<file path="src/rtl/conv_encoder_punct_pkg.sv">
// Shared constants and types for the K=7 punctured convolutional encoder.
// Generator constants are written MSB = current input bit, LSB = oldest delay.
package conv_encoder_punct_pkg;

  localparam int K   = 7;
  localparam int MEM = K - 1;

  localparam logic [K-1:0] G0 = 7'o133;
  localparam logic [K-1:0] G1 = 7'o171;

  typedef enum logic [1:0] {
    RATE_1_2  = 2'd0,
    RATE_2_3  = 2'd1,
    RATE_3_4  = 2'd2,
    RATE_RSVD = 2'd3
  } rate_e;

  typedef enum logic {
    ST_IDLE = 1'b0,
    ST_RUN  = 1'b1
  } state_e;

  // Reserved code behaves as rate 1/2.
  function automatic rate_e norm_rate(input logic [1:0] r);
    case (r)
      2'd1:    return RATE_2_3;
      2'd2:    return RATE_3_4;
      default: return RATE_1_2;
    endcase
  endfunction

  function automatic logic [1:0] phase_last(input rate_e r);
    case (r)
      RATE_2_3: return 2'd1;
      RATE_3_4: return 2'd2;
      default:  return 2'd0;
    endcase
  endfunction

endpackage

</file>
<file path="src/rtl/conv_encoder_punct_core.sv">
// K=7 shift register with the A/B generator taps; shifts only on adv_i.
// sreg_q[MEM-1] holds the most recent past bit, sreg_q[0] the oldest.
module conv_encoder_punct_core
  import conv_encoder_punct_pkg::*;
(
  input  logic clk_i,
  input  logic srst_i,
  input  logic clr_i,
  input  logic adv_i,
  input  logic bit_i,
  output logic a_o,
  output logic b_o
);

  logic [MEM-1:0] sreg_q, sreg_d;
  logic [K-1:0]   window;
  logic [K-1:0]   a_terms;
  logic [K-1:0]   b_terms;

  assign window = {bit_i, sreg_q};

  for (genvar gi = 0; gi < K; gi++) begin : g_taps
    assign a_terms[gi] = window[gi] & G0[gi];
    assign b_terms[gi] = window[gi] & G1[gi];
  end

  assign a_o = ^a_terms;
  assign b_o = ^b_terms;

  always_comb begin
    sreg_d = sreg_q;
    if (clr_i) begin
      sreg_d = '0;
    end else if (adv_i) begin
      sreg_d = {bit_i, sreg_q[MEM-1:1]};
    end
  end

  always_ff @(posedge clk_i) begin
    if (srst_i) begin
      sreg_q <= '0;
    end else begin
      sreg_q <= sreg_d;
    end
  end

endmodule

</file>
<file path="src/rtl/conv_encoder_punct.sv">
// Serial K=7 convolutional encoder with 802.11a puncturing (1/2, 2/3, 3/4)
// and a 2-entry output buffer with valid/ready on both sides.
module conv_encoder_punct
  import conv_encoder_punct_pkg::*;
(
  input  logic       clk_i,
  input  logic       srst_i,
  input  logic       start_i,
  input  logic [1:0] rate_i,
  input  logic       in_bit_i,
  input  logic       in_valid_i,
  output logic       in_ready_o,
  output logic       out_bit_o,
  output logic       out_valid_o,
  input  logic       out_ready_i
);

  state_e     state_q, state_d;
  rate_e      rate_q, rate_d;
  logic [1:0] phase_q, phase_d;
  logic [1:0] cnt_q, cnt_d;
  logic [1:0] buf_q, buf_d;
  logic [1:0] kept_cnt, kept_buf;
  logic       pop, accept;
  logic       core_a, core_b;
  logic       emit_a, emit_b, emit_bit;

  conv_encoder_punct_core u_core (
    .clk_i  (clk_i),
    .srst_i (srst_i),
    .clr_i  (start_i),
    .adv_i  (accept),
    .bit_i  (in_bit_i),
    .a_o    (core_a),
    .b_o    (core_b)
  );

  assign out_valid_o = !srst_i && (cnt_q != 2'd0);
  assign out_bit_o   = out_valid_o & buf_q[0];
  assign pop         = out_valid_o & out_ready_i;
  assign in_ready_o  = (state_q == ST_RUN) && !start_i && !srst_i &&
                       ((cnt_q == 2'd0) || ((cnt_q == 2'd1) && out_ready_i));
  assign accept      = in_valid_i & in_ready_o;

  always_comb begin
    emit_a = 1'b1;
    emit_b = 1'b1;
    case (rate_q)
      RATE_2_3: emit_b = (phase_q == 2'd0);
      RATE_3_4: begin
        emit_a = (phase_q != 2'd2);
        emit_b = (phase_q != 2'd1);
      end
      default: ;
    endcase
  end

  // An accept only happens when the buffer is empty after this cycle's pop,
  // so a two-bit emission always lands in a clean buffer.
  always_comb begin
    kept_buf = pop ? {1'b0, buf_q[1]} : buf_q;
    kept_cnt = cnt_q - {1'b0, pop};
    buf_d    = kept_buf;
    cnt_d    = kept_cnt;
    emit_bit = emit_a ? core_a : core_b;
    if (start_i) begin
      buf_d = '0;
      cnt_d = '0;
    end else if (accept) begin
      if (emit_a && emit_b) begin
        buf_d = {core_b, core_a};
        cnt_d = 2'd2;
      end else begin
        buf_d[kept_cnt[0]] = emit_bit;
        cnt_d              = kept_cnt + 2'd1;
      end
    end
  end

  always_comb begin
    state_d = state_q;
    rate_d  = rate_q;
    phase_d = phase_q;
    if (start_i) begin
      state_d = ST_RUN;
      rate_d  = norm_rate(rate_i);
      phase_d = '0;
    end else if (accept) begin
      phase_d = (phase_q == phase_last(rate_q)) ? 2'd0 : phase_q + 2'd1;
    end
  end

  always_ff @(posedge clk_i) begin
    if (srst_i) begin
      state_q <= ST_IDLE;
      rate_q  <= RATE_1_2;
      phase_q <= '0;
      cnt_q   <= '0;
      buf_q   <= '0;
    end else begin
      state_q <= state_d;
      rate_q  <= rate_d;
      phase_q <= phase_d;
      cnt_q   <= cnt_d;
      buf_q   <= buf_d;
    end
  end

endmodule

</file>
<file path="config.mk">
export PLATFORM = ihp-sg13g2
export DESIGN_NAME = conv_encoder_punct
export DESIGN_NICKNAME = d
export VERILOG_FILES = /design/src/rtl/conv_encoder_punct_pkg.sv /design/src/rtl/conv_encoder_punct_core.sv /design/src/rtl/conv_encoder_punct.sv
export SDC_FILE = /design/constraint.sdc
export NUM_CORES = 1
export LEC_CHECK = 0
export BUFFER_PORTS_ARGS = -buffer_cell sg13g2_buf_2
export CAP_MARGIN = 40
export CORE_MARGIN = 30
export CORE_UTILIZATION = 39
export CTS_CLUSTER_SIZE = 6
export DETAILED_ROUTE_END_ITERATION = 8
export GPL_TIMING_DRIVEN = 0
export PLACE_DENSITY = 0.68
export SYNTH_ARGS = -nofsm -noshare
export SYNTH_HDL_FRONTEND = slang
export SYNTH_SLANG_ARGS = --single-unit
</file>
<file path="constraint.sdc">
create_clock -name clk_i -period 2.45 [get_ports clk_i]
set_clock_uncertainty 0.2 [all_clocks]
set_input_delay 0.3675 -clock clk_i [delete_from_list [all_inputs] [get_ports clk_i]]
set_output_delay 0.3675 -clock clk_i [all_outputs]
set_load 0.02 [all_outputs]
</file>
# Yosys cells after proc, flatten, opt, wreduce, memory -nomap -nowiden
# Index checks and enable logic that the tools add are counted.
classes:
  div: 0
  n_lt_le_gt_ge: 2
  shift: 0
  n_bitwise: 3
  n_mul: 0
  n_eq_ne: 8
  n_reduce_logical: 16
  mux: 16
  add_sub_neg: 3
op_table:
  columns: ["operator", "count"]
  rows:
  - ["$mux W2", 8]
  - ["$reduce_xor A7 Y1", 2]
  - ["$pmux W2 S2", 2]
  - ["$logic_and A1 B1 Y1", 7]
  - ["$eq A2 B1 Y1 const B", 3]
  - ["$add A2 B1 Y2 const B", 2]
  - ["$eq A2 B2 Y1 const B", 2]
  - ["$logic_not A2 Y1", 2]
  - ["$and A1 B1 Y1", 3]
  - ["$mux W1", 3]
  - ["$bwmux W2", 1]
  - ["$eq A2 B2 Y1", 1]
  - ["$logic_not A1 Y1", 2]
  - ["$lt A1 B2 Y1 const B", 1]
  - ["$ne A2 B1 Y1 const B", 1]
  - ["$ne A2 B2 Y1 const B", 1]
  - ["$pmux W1 S2", 1]
  - ["$reduce_bool A2 Y1", 1]
  - ["$reduce_or A2 Y1", 1]
  - ["$sub A2 B1 Y2", 1]
  - ["$demux W1 S1", 1]
  - ["$ge A1 B1 Y1 const B", 1]
  - ["$logic_or A1 B1 Y1", 1]
word_totals:
  latchBits: 0
  romBits: 0
  out_inout_bits: 3
  in_bits: 8
  memories: 0
  word_cells: 54
  reg_bits: 15
  ram_bits: 0

# Logic depth before layout (Yosys ltp)
# Gate-level depths: netlist of the first run.
depth:
  word_depth: 11
  depth_mapped: 7
  mapped_depth_nobuf: 5

# Cells and area by module
# Synthesis of the first run repeated with hierarchy kept, for this count alone.
unflattened:
  hier_cells: 117
  area_unflattened_um2: 1821.6
by_module_without_submodules:
  columns: ["mod", "area_each_um2", "seq_area_each_um2", "cells_per_inst", "instances"]
  rows:
  - ["conv_encoder_punct", 1271.9, 440.9, 84, 1]
  - ["conv_encoder_punct_core", 549.8, 293.9, 33, 1]

# Least setup slack after synthesis of the first run
# No wires, ideal clock.
synth_path:
  kind: "input to register"
  startpoint: "in start_i"
  endpoint: "reg phase_q[0]"
  setup_ns: 0.126
  cell_stages: 7
  slack_ns: 0.914
  arrival_time_ns: 1.209
  required_ns: 2.124
  path_cell_list: "or2_1 > buf_4 > nor4_2 > and2_2 > buf_8 > nand4_1 > a21oi_1"
synth_via:
  elab_chain_cells: 5
  elab_cells_between_ends: 6
synth_lines:
  columns: ["element", "line_no", "source"]
  rows:
  - ["start: declaration", "conv_encoder_punct.sv:8", "input logic start_i,"]
  - ["$logic_not A1 Y1", "conv_encoder_punct.sv:41", "assign in_ready_o = (state_q == ST_RUN) && !start_i && !srst_i &&"]
  - ["$logic_and A1 B1 Y1 (3 in a row)", "conv_encoder_punct.sv:41", null]
  - ["named net in_ready_o", "conv_encoder_punct.sv:12", "output logic in_ready_o,"]
  - ["$and A1 B1 Y1", "conv_encoder_punct.sv:43", "assign accept = in_valid_i & in_ready_o;"]
  - ["end signal: assignment", "conv_encoder_punct.sv:103", "phase_q <= phase_d;"]
  - ["end: declaration", "conv_encoder_punct.sv:20", "logic [1:0] phase_q, phase_d;"]
# The timed path passes the listed nets, and every way through them passes these cells.
# A chain may end at the register's enable or synchronous reset.

# Final worst setup path of the first run
layout_path:
  startpoint: "in srst_i"
  endpoint: "reg phase_q[0]"
layout_via:
  elab_chain_cells: 4
  elab_cells_between_ends: 5
layout_lines:
  columns: ["element", "line_no", "source"]
  rows:
  - ["start: declaration", "conv_encoder_punct.sv:7", "input logic srst_i,"]
  - ["$logic_not A1 Y1", "conv_encoder_punct.sv:41", null]
  - ["$logic_and A1 B1 Y1 (2 in a row)", "conv_encoder_punct.sv:41", null]
  - ["$and A1 B1 Y1", "conv_encoder_punct.sv:43", null]
# Several ways; a longest one is shown, not always the timed one.

==> impl_metrics.env, run 1 <==
export IMPL_timing_setup_critical_path_class="in -> reg"
export IMPL_timing_critical_path_to_type="flop"
export IMPL_num_fill_cells=262
export IMPL_synth_cells=111
export IMPL_power_density_mw_per_mm2=239
export IMPL_critical_path_top_delay_family="simple AND/OR/NAND/NOR gates"
export IMPL_tightest_slew_ps=309
export IMPL_regToRegSetupSlack_ps=1010
export IMPL_reg2regPathDepth=7
export IMPL_cts_reportedPaths_clkPinSlew_ps=40
export IMPL_final_layout_size_suffix_gt1_share_pct=13.8
export IMPL_antenna_found_initial=0
export IMPL_drv_fanout=0
export IMPL_synth_cells_most_frequent="nand2_1, a21oi_1, dfrbpq_1"
export IMPL_number_of_global_route_vias_before_repair=780
export IMPL_postSynthAreaPerCell_um2=14.9
export IMPL_highest_signal_layer="Metal4"
export IMPL_slowest_delay_ps=170
export IMPL_ctsHoldBuffers=0
export IMPL_drt_wirelength_um=2860
export IMPL_synth_main_ff_cell="dfrbpq_1"
export IMPL_antenna_violating_nets_post_route=0
export IMPL_postCtsResizedCells=0
export IMPL_required_time_reported_for_the_critical_path_endpoint_ps=2310
export IMPL_cts_buffer_depth=2
export IMPL_timing_critical_path_fanout_max=8
export IMPL_critical_path_slowest_cell="nor4_2"
export IMPL_worst_hold_path_endpoint="u_core.sreg_q[1]"
export IMPL_max_cap_viol_count=0
export IMPL_cts_post_setup_buffers_inserted=0
export IMPL_status="complete, no violations"
export IMPL_via_count_of_the_routed_design=814
export IMPL_fin_crit_sh_pct=70.6
export IMPL_wl_metal2_um=1610
export IMPL_regToRegStartpoint="cnt_q[0]"
export IMPL_ys_top_cells_by_area="dfrbpq_1, a21oi_1, nand2_1"
export IMPL_place_area_mm2=0.00188
export IMPL_yosys_cell_count_top_type="nand2_1"
export IMPL_synth_yosys_seq_area_share_pct=44.4
export IMPL_nets=154
export IMPL_die_width_um=125
export IMPL_final_max_slew_violation_count=0
export IMPL_yosys_area_top_type="dfrbpq_1"
export IMPL_path_buf_inv=5
export IMPL_timing_hold_worst_class="reg -> reg"
export IMPL_cts_tree="done"
export IMPL_metal3_length_um=1180
export IMPL_tns_ps=0
export IMPL_min_from="u_core.sreg_q[2]"
export IMPL_core_mm2=0.00416
export IMPL_netlist_area_before_placement_mm2=0.00165
export IMPL_clock_sinks=15
export IMPL_floorplan_io_pins=11
export IMPL_minimum_hold_slack_ps=105
export IMPL_fin_crit_ps=1730
export IMPL_post_route_drc_count=0
export IMPL_rows=17
export IMPL_initial_utilization_pct=39.7
export IMPL_yosys_area_top_type_share_pct=44.4
export IMPL_drt_first_pass_iters=4
export IMPL_grt_first_pass_wirelength_um=4530
export IMPL_number_of_h_tree_levels=2
export IMPL_numPortBuffers=10
export IMPL_static_leakage_power_nw=145
export IMPL_cts_made_buffers=5
export IMPL_crit_chain="buf_2, buf_1, or2_1, buf_4, nor4_2, and2_2, buf_8, buf_1, nand4_1, a21oi_1"
export IMPL_area_growth_synth_to_final_pct=16.4
export IMPL_post_drt_wl_per_cell_um=19.7
export IMPL_timing_max_slew_rel_slack_pct=87.7
export IMPL_floorplan_die_area_mm2=0.0157
export IMPL_cpMostUsedCell="buf_1"
export IMPL_die_h_um=125
export IMPL_worst_skew_pair_late_latency_ps=190
export IMPL_grt_max_degree=9
export IMPL_combined_global_route_utilization_of_all_metal_layers_pct=2.70
export IMPL_yosysUniqueCellTypes=28
export IMPL_hpwlAfterDp_um=2300
export IMPL_drt_vias_per_instance=5.61
export IMPL_final_area_mm2=0.00193
export IMPL_clk_root_buffer_cell="buf_2"
export IMPL_critical_path_arrival_ps=1580
export IMPL_rr_endpoint="phase_q[0]"
export IMPL_ir_worst_vdd_mv=1.80
export IMPL_drtIter0Drc=35
export IMPL_synth_ff_latch_count=15
export IMPL_rsz_0062_raised_after_global_routing="false"
export IMPL_cp_start_kind="input port"
export IMPL_wl_metal4_um=72
export IMPL_hold_path_depth=2
export IMPL_well_tap_count=0
export IMPL_gpl_final_weighted_congestion=0.473
export IMPL_final_hold_violation_count=0
export IMPL_finalSetupViolCount=0
export IMPL_antenna_cells=0
export IMPL_synth_yosys_warnings=1
export IMPL_overflow=0
export IMPL_timing_fmax_mhz=579
cells by family (layout without fill, tap and decap cells):
kind of cell	after synthesis	count (layout)	synth area share, %
other cells	1	15	0.439
compound gates	28	28	16.3
xor+xnor	6	6	5.26
simple gates	49	49	26.1
buf+inv	10	30	5.26
flops	15	15	44.4
mux	2	2	2.19
worst register-to-register path, stage delays in order, from the launching register on:
cell and delay (ps):
dfrbpq_1 230, nor2b_1 100, nor4_2 140, and2_2 170, buf_8 70, buf_1 170, nand4_1 150, a21oi_1 90
where the power goes:
part | total [mW] | switching [mW] | internal [mW]
registers | 0.336 | 0.00181 | 0.334
clock network | 0.0952 | 0.0537 | 0.0414
logic | 0.0291 | 0.0165 | 0.0126
metal layers:
layer | vias to the layer above | global-route usage, %
Metal1 | 440 | -
Metal2 | 350 | 7.10
Metal3 | 24 | 4.06
Metal4 | 0 | 0
Metal5 | - | 0
registers in the layout, indices dropped and copies added (netlist names):
register       count
u_core.sreg_q      6
buf_q              2
cnt_q              2
phase_q            2
rate_q             2
state_q            1
area by class of cell:
type	count	area, um2	share of cell area [%]
buffer	4	54.4	2.82
clock inverter	1	5.44	0.282
multi-input combinational	85	826	42.8
inverter	6	32.7	1.69
clock buffer	5	45.4	2.35
timing repair buffer	14	120	6.21
sequential	15	735	38.1
tie	15	109	5.65
cell usage in the layout (no fill, tap or decap), drive strengths merged, types with 2 or more instances in the layout:
cell type  netlist  routed
nand3            2       2
nand4            2       2
nor3             2       2
tiehi            1      15
xor2             2       2
nand2b           4       4
o21ai            9       9
nand3b           3       3
a221oi           2       2
nor2b            4       4
inv              6       7
mux2             2       2
buf              4      23
a21oi           15      15
nor2             7       7
dfrbpq          15      15
xnor2            4       4
and2             4       4
nand2           18      18
worst max-delay path by stage:
stage | depth (start not counted) | slack, ps | start | end
2_1_floorplan | 7 | 910 | start_i | phase_q[0]
3_3_place_gp | 8 | 840 | srst_i | phase_q[0]
3_5_place_dp | 10 | 520 | srst_i | phase_q[0]
4_1_cts | 10 | 710 | srst_i | phase_q[0]
5_1_grt | 10 | 640 | srst_i | phase_q[0]
6_report | 10 | 720 | srst_i | phase_q[0]
metrics by stage:
stage                     utilization [%]  worst slack (ps)  total power, mW  std cells
after detailed placement             45.1               520            0.369        139
final                                46.3               721            0.460        145
after global routing                 46.3               637            0.477        145
after CTS                            46.3               715            0.464        145
after global placement               44.4               842            0.367        135
after floorplan                         -               914            0.358        125
No activity file was read; power rests on OpenSTA's default activity.
==> run 2: changes to the inputs <==
--- a/config.mk
+++ b/config.mk
@@ -5,6 +5,7 @@
 export SDC_FILE = /design/constraint.sdc
 export NUM_CORES = 1
 export LEC_CHECK = 0
+export ABC_AREA = 1
 export BUFFER_PORTS_ARGS = -buffer_cell sg13g2_buf_2
 export CAP_MARGIN = 40
 export CORE_MARGIN = 30
@@ -12,7 +13,7 @@
 export CTS_CLUSTER_SIZE = 6
 export DETAILED_ROUTE_END_ITERATION = 8
 export GPL_TIMING_DRIVEN = 0
-export PLACE_DENSITY = 0.68
+export PLACE_DENSITY = 0.7
 export SYNTH_ARGS = -nofsm -noshare
 export SYNTH_HDL_FRONTEND = slang
 export SYNTH_SLANG_ARGS = --single-unit
==> constraint.sdc (replaced) <==
create_clock -name clk_i -period 1.4 [get_ports clk_i]
set_clock_uncertainty 0.2 [all_clocks]
set_input_delay 0.21 -clock clk_i [delete_from_list [all_inputs] [get_ports clk_i]]
set_output_delay 0.21 -clock clk_i [all_outputs]
set_load 0.02 [all_outputs]
==> run 2 against run 1 <==
  * Register-to-register slack got worse by 870 ps
  * Combinational power rose by 83%
  * Sequential share of layout area is 1.2 points higher
  * Sequential power rose by 75%
  * Largest power group unchanged
==> impl_metrics.env, run 2 <==
export IMPL_regToRegStartpoint="cnt_q[0]"
export IMPL_crit_chain="buf_2, nor2_2, buf_8, inv_2, nor3_2, nand2_2, buf_4, buf_1, o21ai_1, a21oi_1"
export IMPL_most_common_layout_cells="nand2_1, inv_1, dfrbpq_1, tiehi, buf_2"
export IMPL_post_route_drc_count=0
export IMPL_timing_critical_path_fanout_max=8
export IMPL_initial_utilization_pct=41.0
export IMPL_fin_total_pwr_uw=811
export IMPL_synth_cells_most_frequent="nand2_1, inv_1, dfrbpq_1"
export IMPL_regToRegSetupSlack_ps=140
export IMPL_cp_start_kind="input port"
export IMPL_antenna_found_initial=0
export IMPL_via_count_of_the_routed_design=776
export IMPL_critical_path_arrival_ps=1130
export IMPL_numPortBuffers=10
export IMPL_final_max_slew_violation_count=0
export IMPL_die_h_um=123
export IMPL_yosysUniqueCellTypes=22
export IMPL_tns_ps=0
export IMPL_startpoint="srst_i"
export IMPL_status="complete, no violations"
export IMPL_overflow=0
export IMPL_worst_skew_pair_late_latency_ps=190
export IMPL_yosys_area_top_type="dfrbpq_1"
export IMPL_number_of_global_route_vias_before_repair=773
export IMPL_yosys_cell_count_top_type="nand2_1"
export IMPL_reg2regPathDepth=7
export IMPL_synth_yosys_seq_area_share_pct=47.5
export IMPL_final_layout_size_suffix_gt1_share_pct=15.5
export IMPL_cts_tree="done"
export IMPL_antenna_violating_nets_post_route=0
export IMPL_gpl_final_weighted_congestion=0.510
export IMPL_ir_worst_vdd_mv=2.38
export IMPL_area_growth_synth_to_final_pct=20.6
export IMPL_grt_max_degree=9
export IMPL_timing_critical_path_to_type="flop"
export IMPL_grt_first_pass_wirelength_um=4310
export IMPL_timing_max_slew_rel_slack_pct=91.4
export IMPL_post_drt_wl_per_cell_um=18.0
export IMPL_postSynthAreaPerCell_um2=13.8
export IMPL_netlist_area_before_placement_mm2=0.00155
export IMPL_fin_crit_sh_pct=90.1
export IMPL_nets=157
export IMPL_place_area_mm2=0.00175
export IMPL_drt_first_pass_iters=4
export IMPL_cts_buffer_depth=2
export IMPL_cts_reportedPaths_clkPinSlew_ps=50
export IMPL_largest_register_ffs=6
export IMPL_yosys_area_top_type_share_pct=47.5
export IMPL_core_mm2=0.00377
export IMPL_power_density_mw_per_mm2=434
export IMPL_floorplan_die_area_mm2=0.0151
export IMPL_largest_register="u_core.sreg_q"
export IMPL_well_tap_count=0
export IMPL_antenna_cells=0
export IMPL_final_area_mm2=0.00187
export IMPL_slowest_delay_ps=140
export IMPL_critical_path_top_delay_family="buffers and inverters"
export IMPL_synth_cells=112
export IMPL_fin_crit_ps=1260
export IMPL_timing_setup_critical_path_class="in -> reg"
export IMPL_floorplan_io_pins=11
export IMPL_worstSetupPathDepth=10
export IMPL_required_time_reported_for_the_critical_path_endpoint_ps=1260
export IMPL_ys_top_cells_by_area="dfrbpq_1, nand2_1, a21oi_1"
export IMPL_synth_main_ff_cell="dfrbpq_1"
export IMPL_max_cap_viol_count=0
export IMPL_num_fill_cells=234
export IMPL_timing_fmax_mhz=793
export IMPL_layout_cells_most_common="nand2_1"
export IMPL_drtIter0Drc=59
export IMPL_rsz_0062_raised_after_global_routing="false"
export IMPL_number_of_h_tree_levels=2
export IMPL_drt_wirelength_um=2660
export IMPL_cts_made_buffers=5
export IMPL_clk_root_buffer_cell="buf_2"
export IMPL_final_hold_violation_count=0
export IMPL_die_width_um=123
export IMPL_hpwlAfterDp_um=2140
export IMPL_rr_endpoint="buf_q[1]"
export IMPL_rows=16
export IMPL_path_buf_inv=5
export IMPL_drt_vias_per_instance=5.24
export IMPL_timing_hold_worst_class="in -> reg"
export IMPL_static_leakage_power_nw=125
export IMPL_combined_global_route_utilization_of_all_metal_layers_pct=2.57
export IMPL_critical_path_slowest_cell="buf_1"
export IMPL_drv_fanout=0
export IMPL_synth_ff_latch_count=15
export IMPL_termination_of_the_worst_setup_path="u_core.sreg_q[0]"
export IMPL_synth_yosys_warnings=1
export IMPL_tightest_slew_ps=217
export IMPL_finalSetupViolCount=0
export IMPL_clock_sinks=15
## run 2: area by class of cell
cell class              instances  area, um2  area share, %
clock buffers                   5       45.4           2.43
repair buffers                 16        167           8.94
clock inverters                 1       5.44          0.292
tie cells                      15        109           5.83
multi-input cells              75        675           36.2
flip-flops and latches         15        735           39.4
plain buffers                   1       14.5          0.777
inverters                      20        116           6.22
## run 2: worst min path at each step
| stage | from | endpoint | slack, ps | cells past startpoint |
|---|---|---|---|---|
| final | rate_i[1] | rate_q[1] | 20 | 3 |
| after global placement | state_q | state_q | 100 | 2 |
| after floorplan | srst_i | rate_q[1] | 60 | 1 |
| after detailed placement | u_core.sreg_q[0] | u_core.sreg_q[0] | 110 | 2 |
| after CTS | rate_i[1] | rate_q[1] | 10 | 3 |
| after global routing | rate_i[1] | rate_q[1] | 4 | 3 |
## run 2: metrics by stage
step | hold WS (ps) | setup slack, ps | utilization, % | instances
after floorplan | 62.7 | 65.7 | - | 126
after global placement | 101 | -105 | 46.1 | 136
after detailed placement | 106 | -292 | 46.5 | 138
after CTS | 11.1 | 67.6 | 48.9 | 147
after global routing | 4.19 | 5.62 | 49.5 | 148
final | 16.3 | 139 | 49.5 | 148
## run 2: cells by family (layout without fill, tap and decap cells)
family          after synthesis  after routing  share of synthesized area [%]
simple gates                 46             46                           25.0
compound gates               27             27                           16.8
buf+inv                      21             43                           8.44
flops                        15             15                           47.5
xor+xnor                      2              2                           1.88
other cells                   1             15                          0.469
## run 2: repair_timing
item	in CTS	in global routing
hold endpoints to repair	2	0
pin swaps	1	1
hold buffers	1	0
setup endpoints to repair	4	7
setup buffers	2	1
resized for setup	1	2
## run 2: power breakdown
group	switching, mW	internal [mW]
clock network	0.0963	0.0726
registers	0.00248	0.586
logic	0.0318	0.0215
total	0.131	0.680
## run 2: layer usage
metal   vias up  global-route usage (%)  wire, um
Metal1      434                       -         -
Metal4        2                       0        11
Metal5        -                       0         3
Metal2      332                    5.75      1400
Metal3        8                    4.64      1250
## run 2: worst register-to-register path, stage by stage (launching register included)
cell and delay [ps]:
dfrbpq_1 200, nor2_1 60, nor3_1 190, xnor2_1 200
o21ai_1 130, nand2_1 50, nand2_1 50, nor2_1 50
==> run 3: changes to the inputs <==
--- a/config.mk
+++ b/config.mk
@@ -5,7 +5,6 @@
 export SDC_FILE = /design/constraint.sdc
 export NUM_CORES = 1
 export LEC_CHECK = 0
-export ABC_AREA = 1
 export BUFFER_PORTS_ARGS = -buffer_cell sg13g2_buf_2
 export CAP_MARGIN = 40
 export CORE_MARGIN = 30
==> constraint.sdc (replaced) <==
create_clock -name clk_i -period 1.4 [get_ports clk_i]
set_clock_uncertainty 0.2 [all_clocks]
set_input_delay 0.07 -clock clk_i [delete_from_list [all_inputs] [get_ports clk_i]]
set_output_delay 0.07 -clock clk_i [all_outputs]
set_load 0.02 [all_outputs]
==> run 3 against run 2 <==
  * Die area up 3.5%
  * Utilization grew 1.3 points
  * Via count rose by 12%
  * Critical path type is now reg -> reg
==> impl_metrics.env, run 3 (same netlist as run 1, synthesis figures left out) <==
export IMPL_numPortBuffers=10
export IMPL_metal3_length_um=1310
export IMPL_core_mm2=0.00416
export IMPL_antenna_cells=0
export IMPL_p_sw_share_pct=15.6
export IMPL_drt_wirelength_um=3020
export IMPL_hold_path_depth=4
export IMPL_timing_critical_path_to_type="flop"
export IMPL_grt_max_degree=9
export IMPL_tns_ps=0
export IMPL_drt_first_pass_iters=4
export IMPL_floorplan_die_area_mm2=0.0157
export IMPL_fin_total_pwr_uw=823
export IMPL_share_comb_of_total_power_pct=8.4
export IMPL_power_density_mw_per_mm2=389
export IMPL_nets=166
export IMPL_antenna_found_initial=0
export IMPL_highest_signal_layer="Metal4"
export IMPL_timing_setup_critical_path_class="reg -> reg"
export IMPL_tightest_slew_ps=308
export IMPL_rows=17
export IMPL_floorplan_io_pins=11
export IMPL_grt_first_pass_wirelength_um=5000
export IMPL_wl_metal4_um=18
export IMPL_clk_root_buffer_cell="buf_2"
export IMPL_post_route_drc_count=0
export IMPL_largest_register_ffs=6
export IMPL_place_worst_setup_slack_ps=-216
export IMPL_fin_crit_ps=1330
export IMPL_most_common_layout_cells="nand2_1, buf_2, a21oi_1, tiehi, dfrbpq_1"
export IMPL_cts_made_buffers=5
export IMPL_cts_buffer_depth=2
export IMPL_gpl_final_weighted_congestion=0.480
export IMPL_numPlacedInstances=139
export IMPL_post_drt_wl_per_cell_um=19.2
export IMPL_cts_reportedPaths_clkPinSlew_ps=40
export IMPL_static_leakage_power_nw=138
export IMPL_worst_slack_ps=68.8
export IMPL_ir_worst_vdd_mv=3.06
export IMPL_area_growth_synth_to_final_pct=27.9
export IMPL_combined_global_route_utilization_of_all_metal_layers_pct=2.85
export IMPL_final_max_slew_violation_count=0
export IMPL_switchingPower_uw=128
export IMPL_timing_max_slew_rel_slack_pct=87.7
export IMPL_final_hold_violation_count=0
export IMPL_power_frac_clock_pct=20.2
export IMPL_overflow=0
export IMPL_required_time_reported_for_the_critical_path_endpoint_ps=1250
export IMPL_timing_hold_worst_class="in -> reg"
export IMPL_final_layout_size_suffix_gt1_share_pct=14.6
export IMPL_cts_tree="done"
export IMPL_layout_cells_most_common="nand2_1"
export IMPL_share_seq_of_total_power_pct=71.4
export IMPL_largest_register="u_core.sreg_q"
export IMPL_critical_path_slowest_cell="dfrbpq_2"
export IMPL_die_h_um=125
export IMPL_status="complete, no violations"
export IMPL_die_width_um=125
export IMPL_well_tap_count=0
export IMPL_power_internal_uw=694
export IMPL_critical_path_arrival_ps=1190
export IMPL_max_cap_viol_count=0
export IMPL_drt_vias_per_instance=5.52
export IMPL_timing_fmax_mhz=751
export IMPL_wl_metal2_um=1690
export IMPL_slowest_delay_ps=220
export IMPL_drv_fanout=0
export IMPL_number_of_h_tree_levels=2
export IMPL_finalSetupViolCount=0
export IMPL_worst_skew_pair_late_latency_ps=190
export IMPL_crit_chain="nor2b_1, nor4_2, and2_2, buf_8, buf_4, nand4_1, a21oi_1"
export IMPL_number_of_global_route_vias_before_repair=897
export IMPL_antenna_violating_nets_post_route=0
export IMPL_timing_critical_path_fanout_max=8
export IMPL_rsz_0062_raised_after_global_routing="true"
export IMPL_clock_sinks=15
export IMPL_hpwlAfterDp_um=2260
export IMPL_finish_cell_count_without_fillers=157
export IMPL_drtIter0Drc=64
export IMPL_fin_crit_sh_pct=95.1
export IMPL_via_count_of_the_routed_design=866
export IMPL_cp_start_kind="flop"
export IMPL_reg2regPathDepth=7
export IMPL_initial_utilization_pct=39.7
## run 3: cell count changes in the layout (fill, tap and decap cells not counted), moves of 3 or more
cell	delta
inv_1	-12
nand3_1	-8
nor2b_1	+4
nand2_1	-3
dlygate4sd3_1	+9
nand3b_1	+3
## run 3: worst max-delay path: cells and delay by family (launching register included)
family	cells	cell delay (ps)
AO/OA/AOI/OAI	1	80
buffers and inverters	2	180
flip-flops	1	220
AND/OR/NAND/NOR	4	530
## run 3: per-layer routing
layer   vias to the layer above  global-route usage, %
Metal1                      466                      -
Metal2                      392                   7.19
Metal3                        8                   4.54
Metal4                        0                      0
Metal5                        -                      0
## run 3: power by group through the flow
stage          sequential (mW)  combinational (mW)  clock, mW
3_5_place_dp             0.595              0.0498          0
3_3_place_gp             0.595              0.0469          0
2_1_floorplan            0.594              0.0322          0
6_report                 0.587              0.0690      0.166
5_1_grt                  0.587              0.0757      0.193
4_1_cts                  0.587              0.0665      0.173
## run 3: timing repair
action,CTS,global route
setup endpoints to repair,1,5
gates resized for setup,1,3
hold buffers,10,0
setup buffers,0,2
pin swaps,0,3
endpoints found under the hold margin,8,0
## run 3: path summary, 6_finish.rpt
path / start / endpoint / slack (ps)
worst max-delay path: cnt_q[0] / phase_q[0] / 70
worst min-delay path: out_ready_i / cnt_q[0] / 30
worst max register to register: cnt_q[0] / phase_q[0] / 70
worst min register to register: u_core.sreg_q[2] / u_core.sreg_q[1] / 100
## run 3: area by class of cell
class | count | area, um2
tie cells | 15 | 109
multi-input cells | 85 | 826
inverters | 6 | 32.7
clock buffers | 5 | 45.4
plain buffers | 4 | 54.4
clock inverters | 1 | 5.44
repair buffers | 26 | 307
flip-flops and latches | 15 | 737
fillers | 246 | 2050
## run 3: metrics by stage
stage | util [%] | instance area (um2) | hold WS (ps)
global route | 50.8 | 2120 | 34.6
global placement | 44.4 | 1850 | 48.2
detailed placement | 45.1 | 1880 | 68.6
floorplan | - | 1760 | -77.3
finish | 50.8 | 2120 | 31.5
CTS | 50.2 | 2090 | 30.3
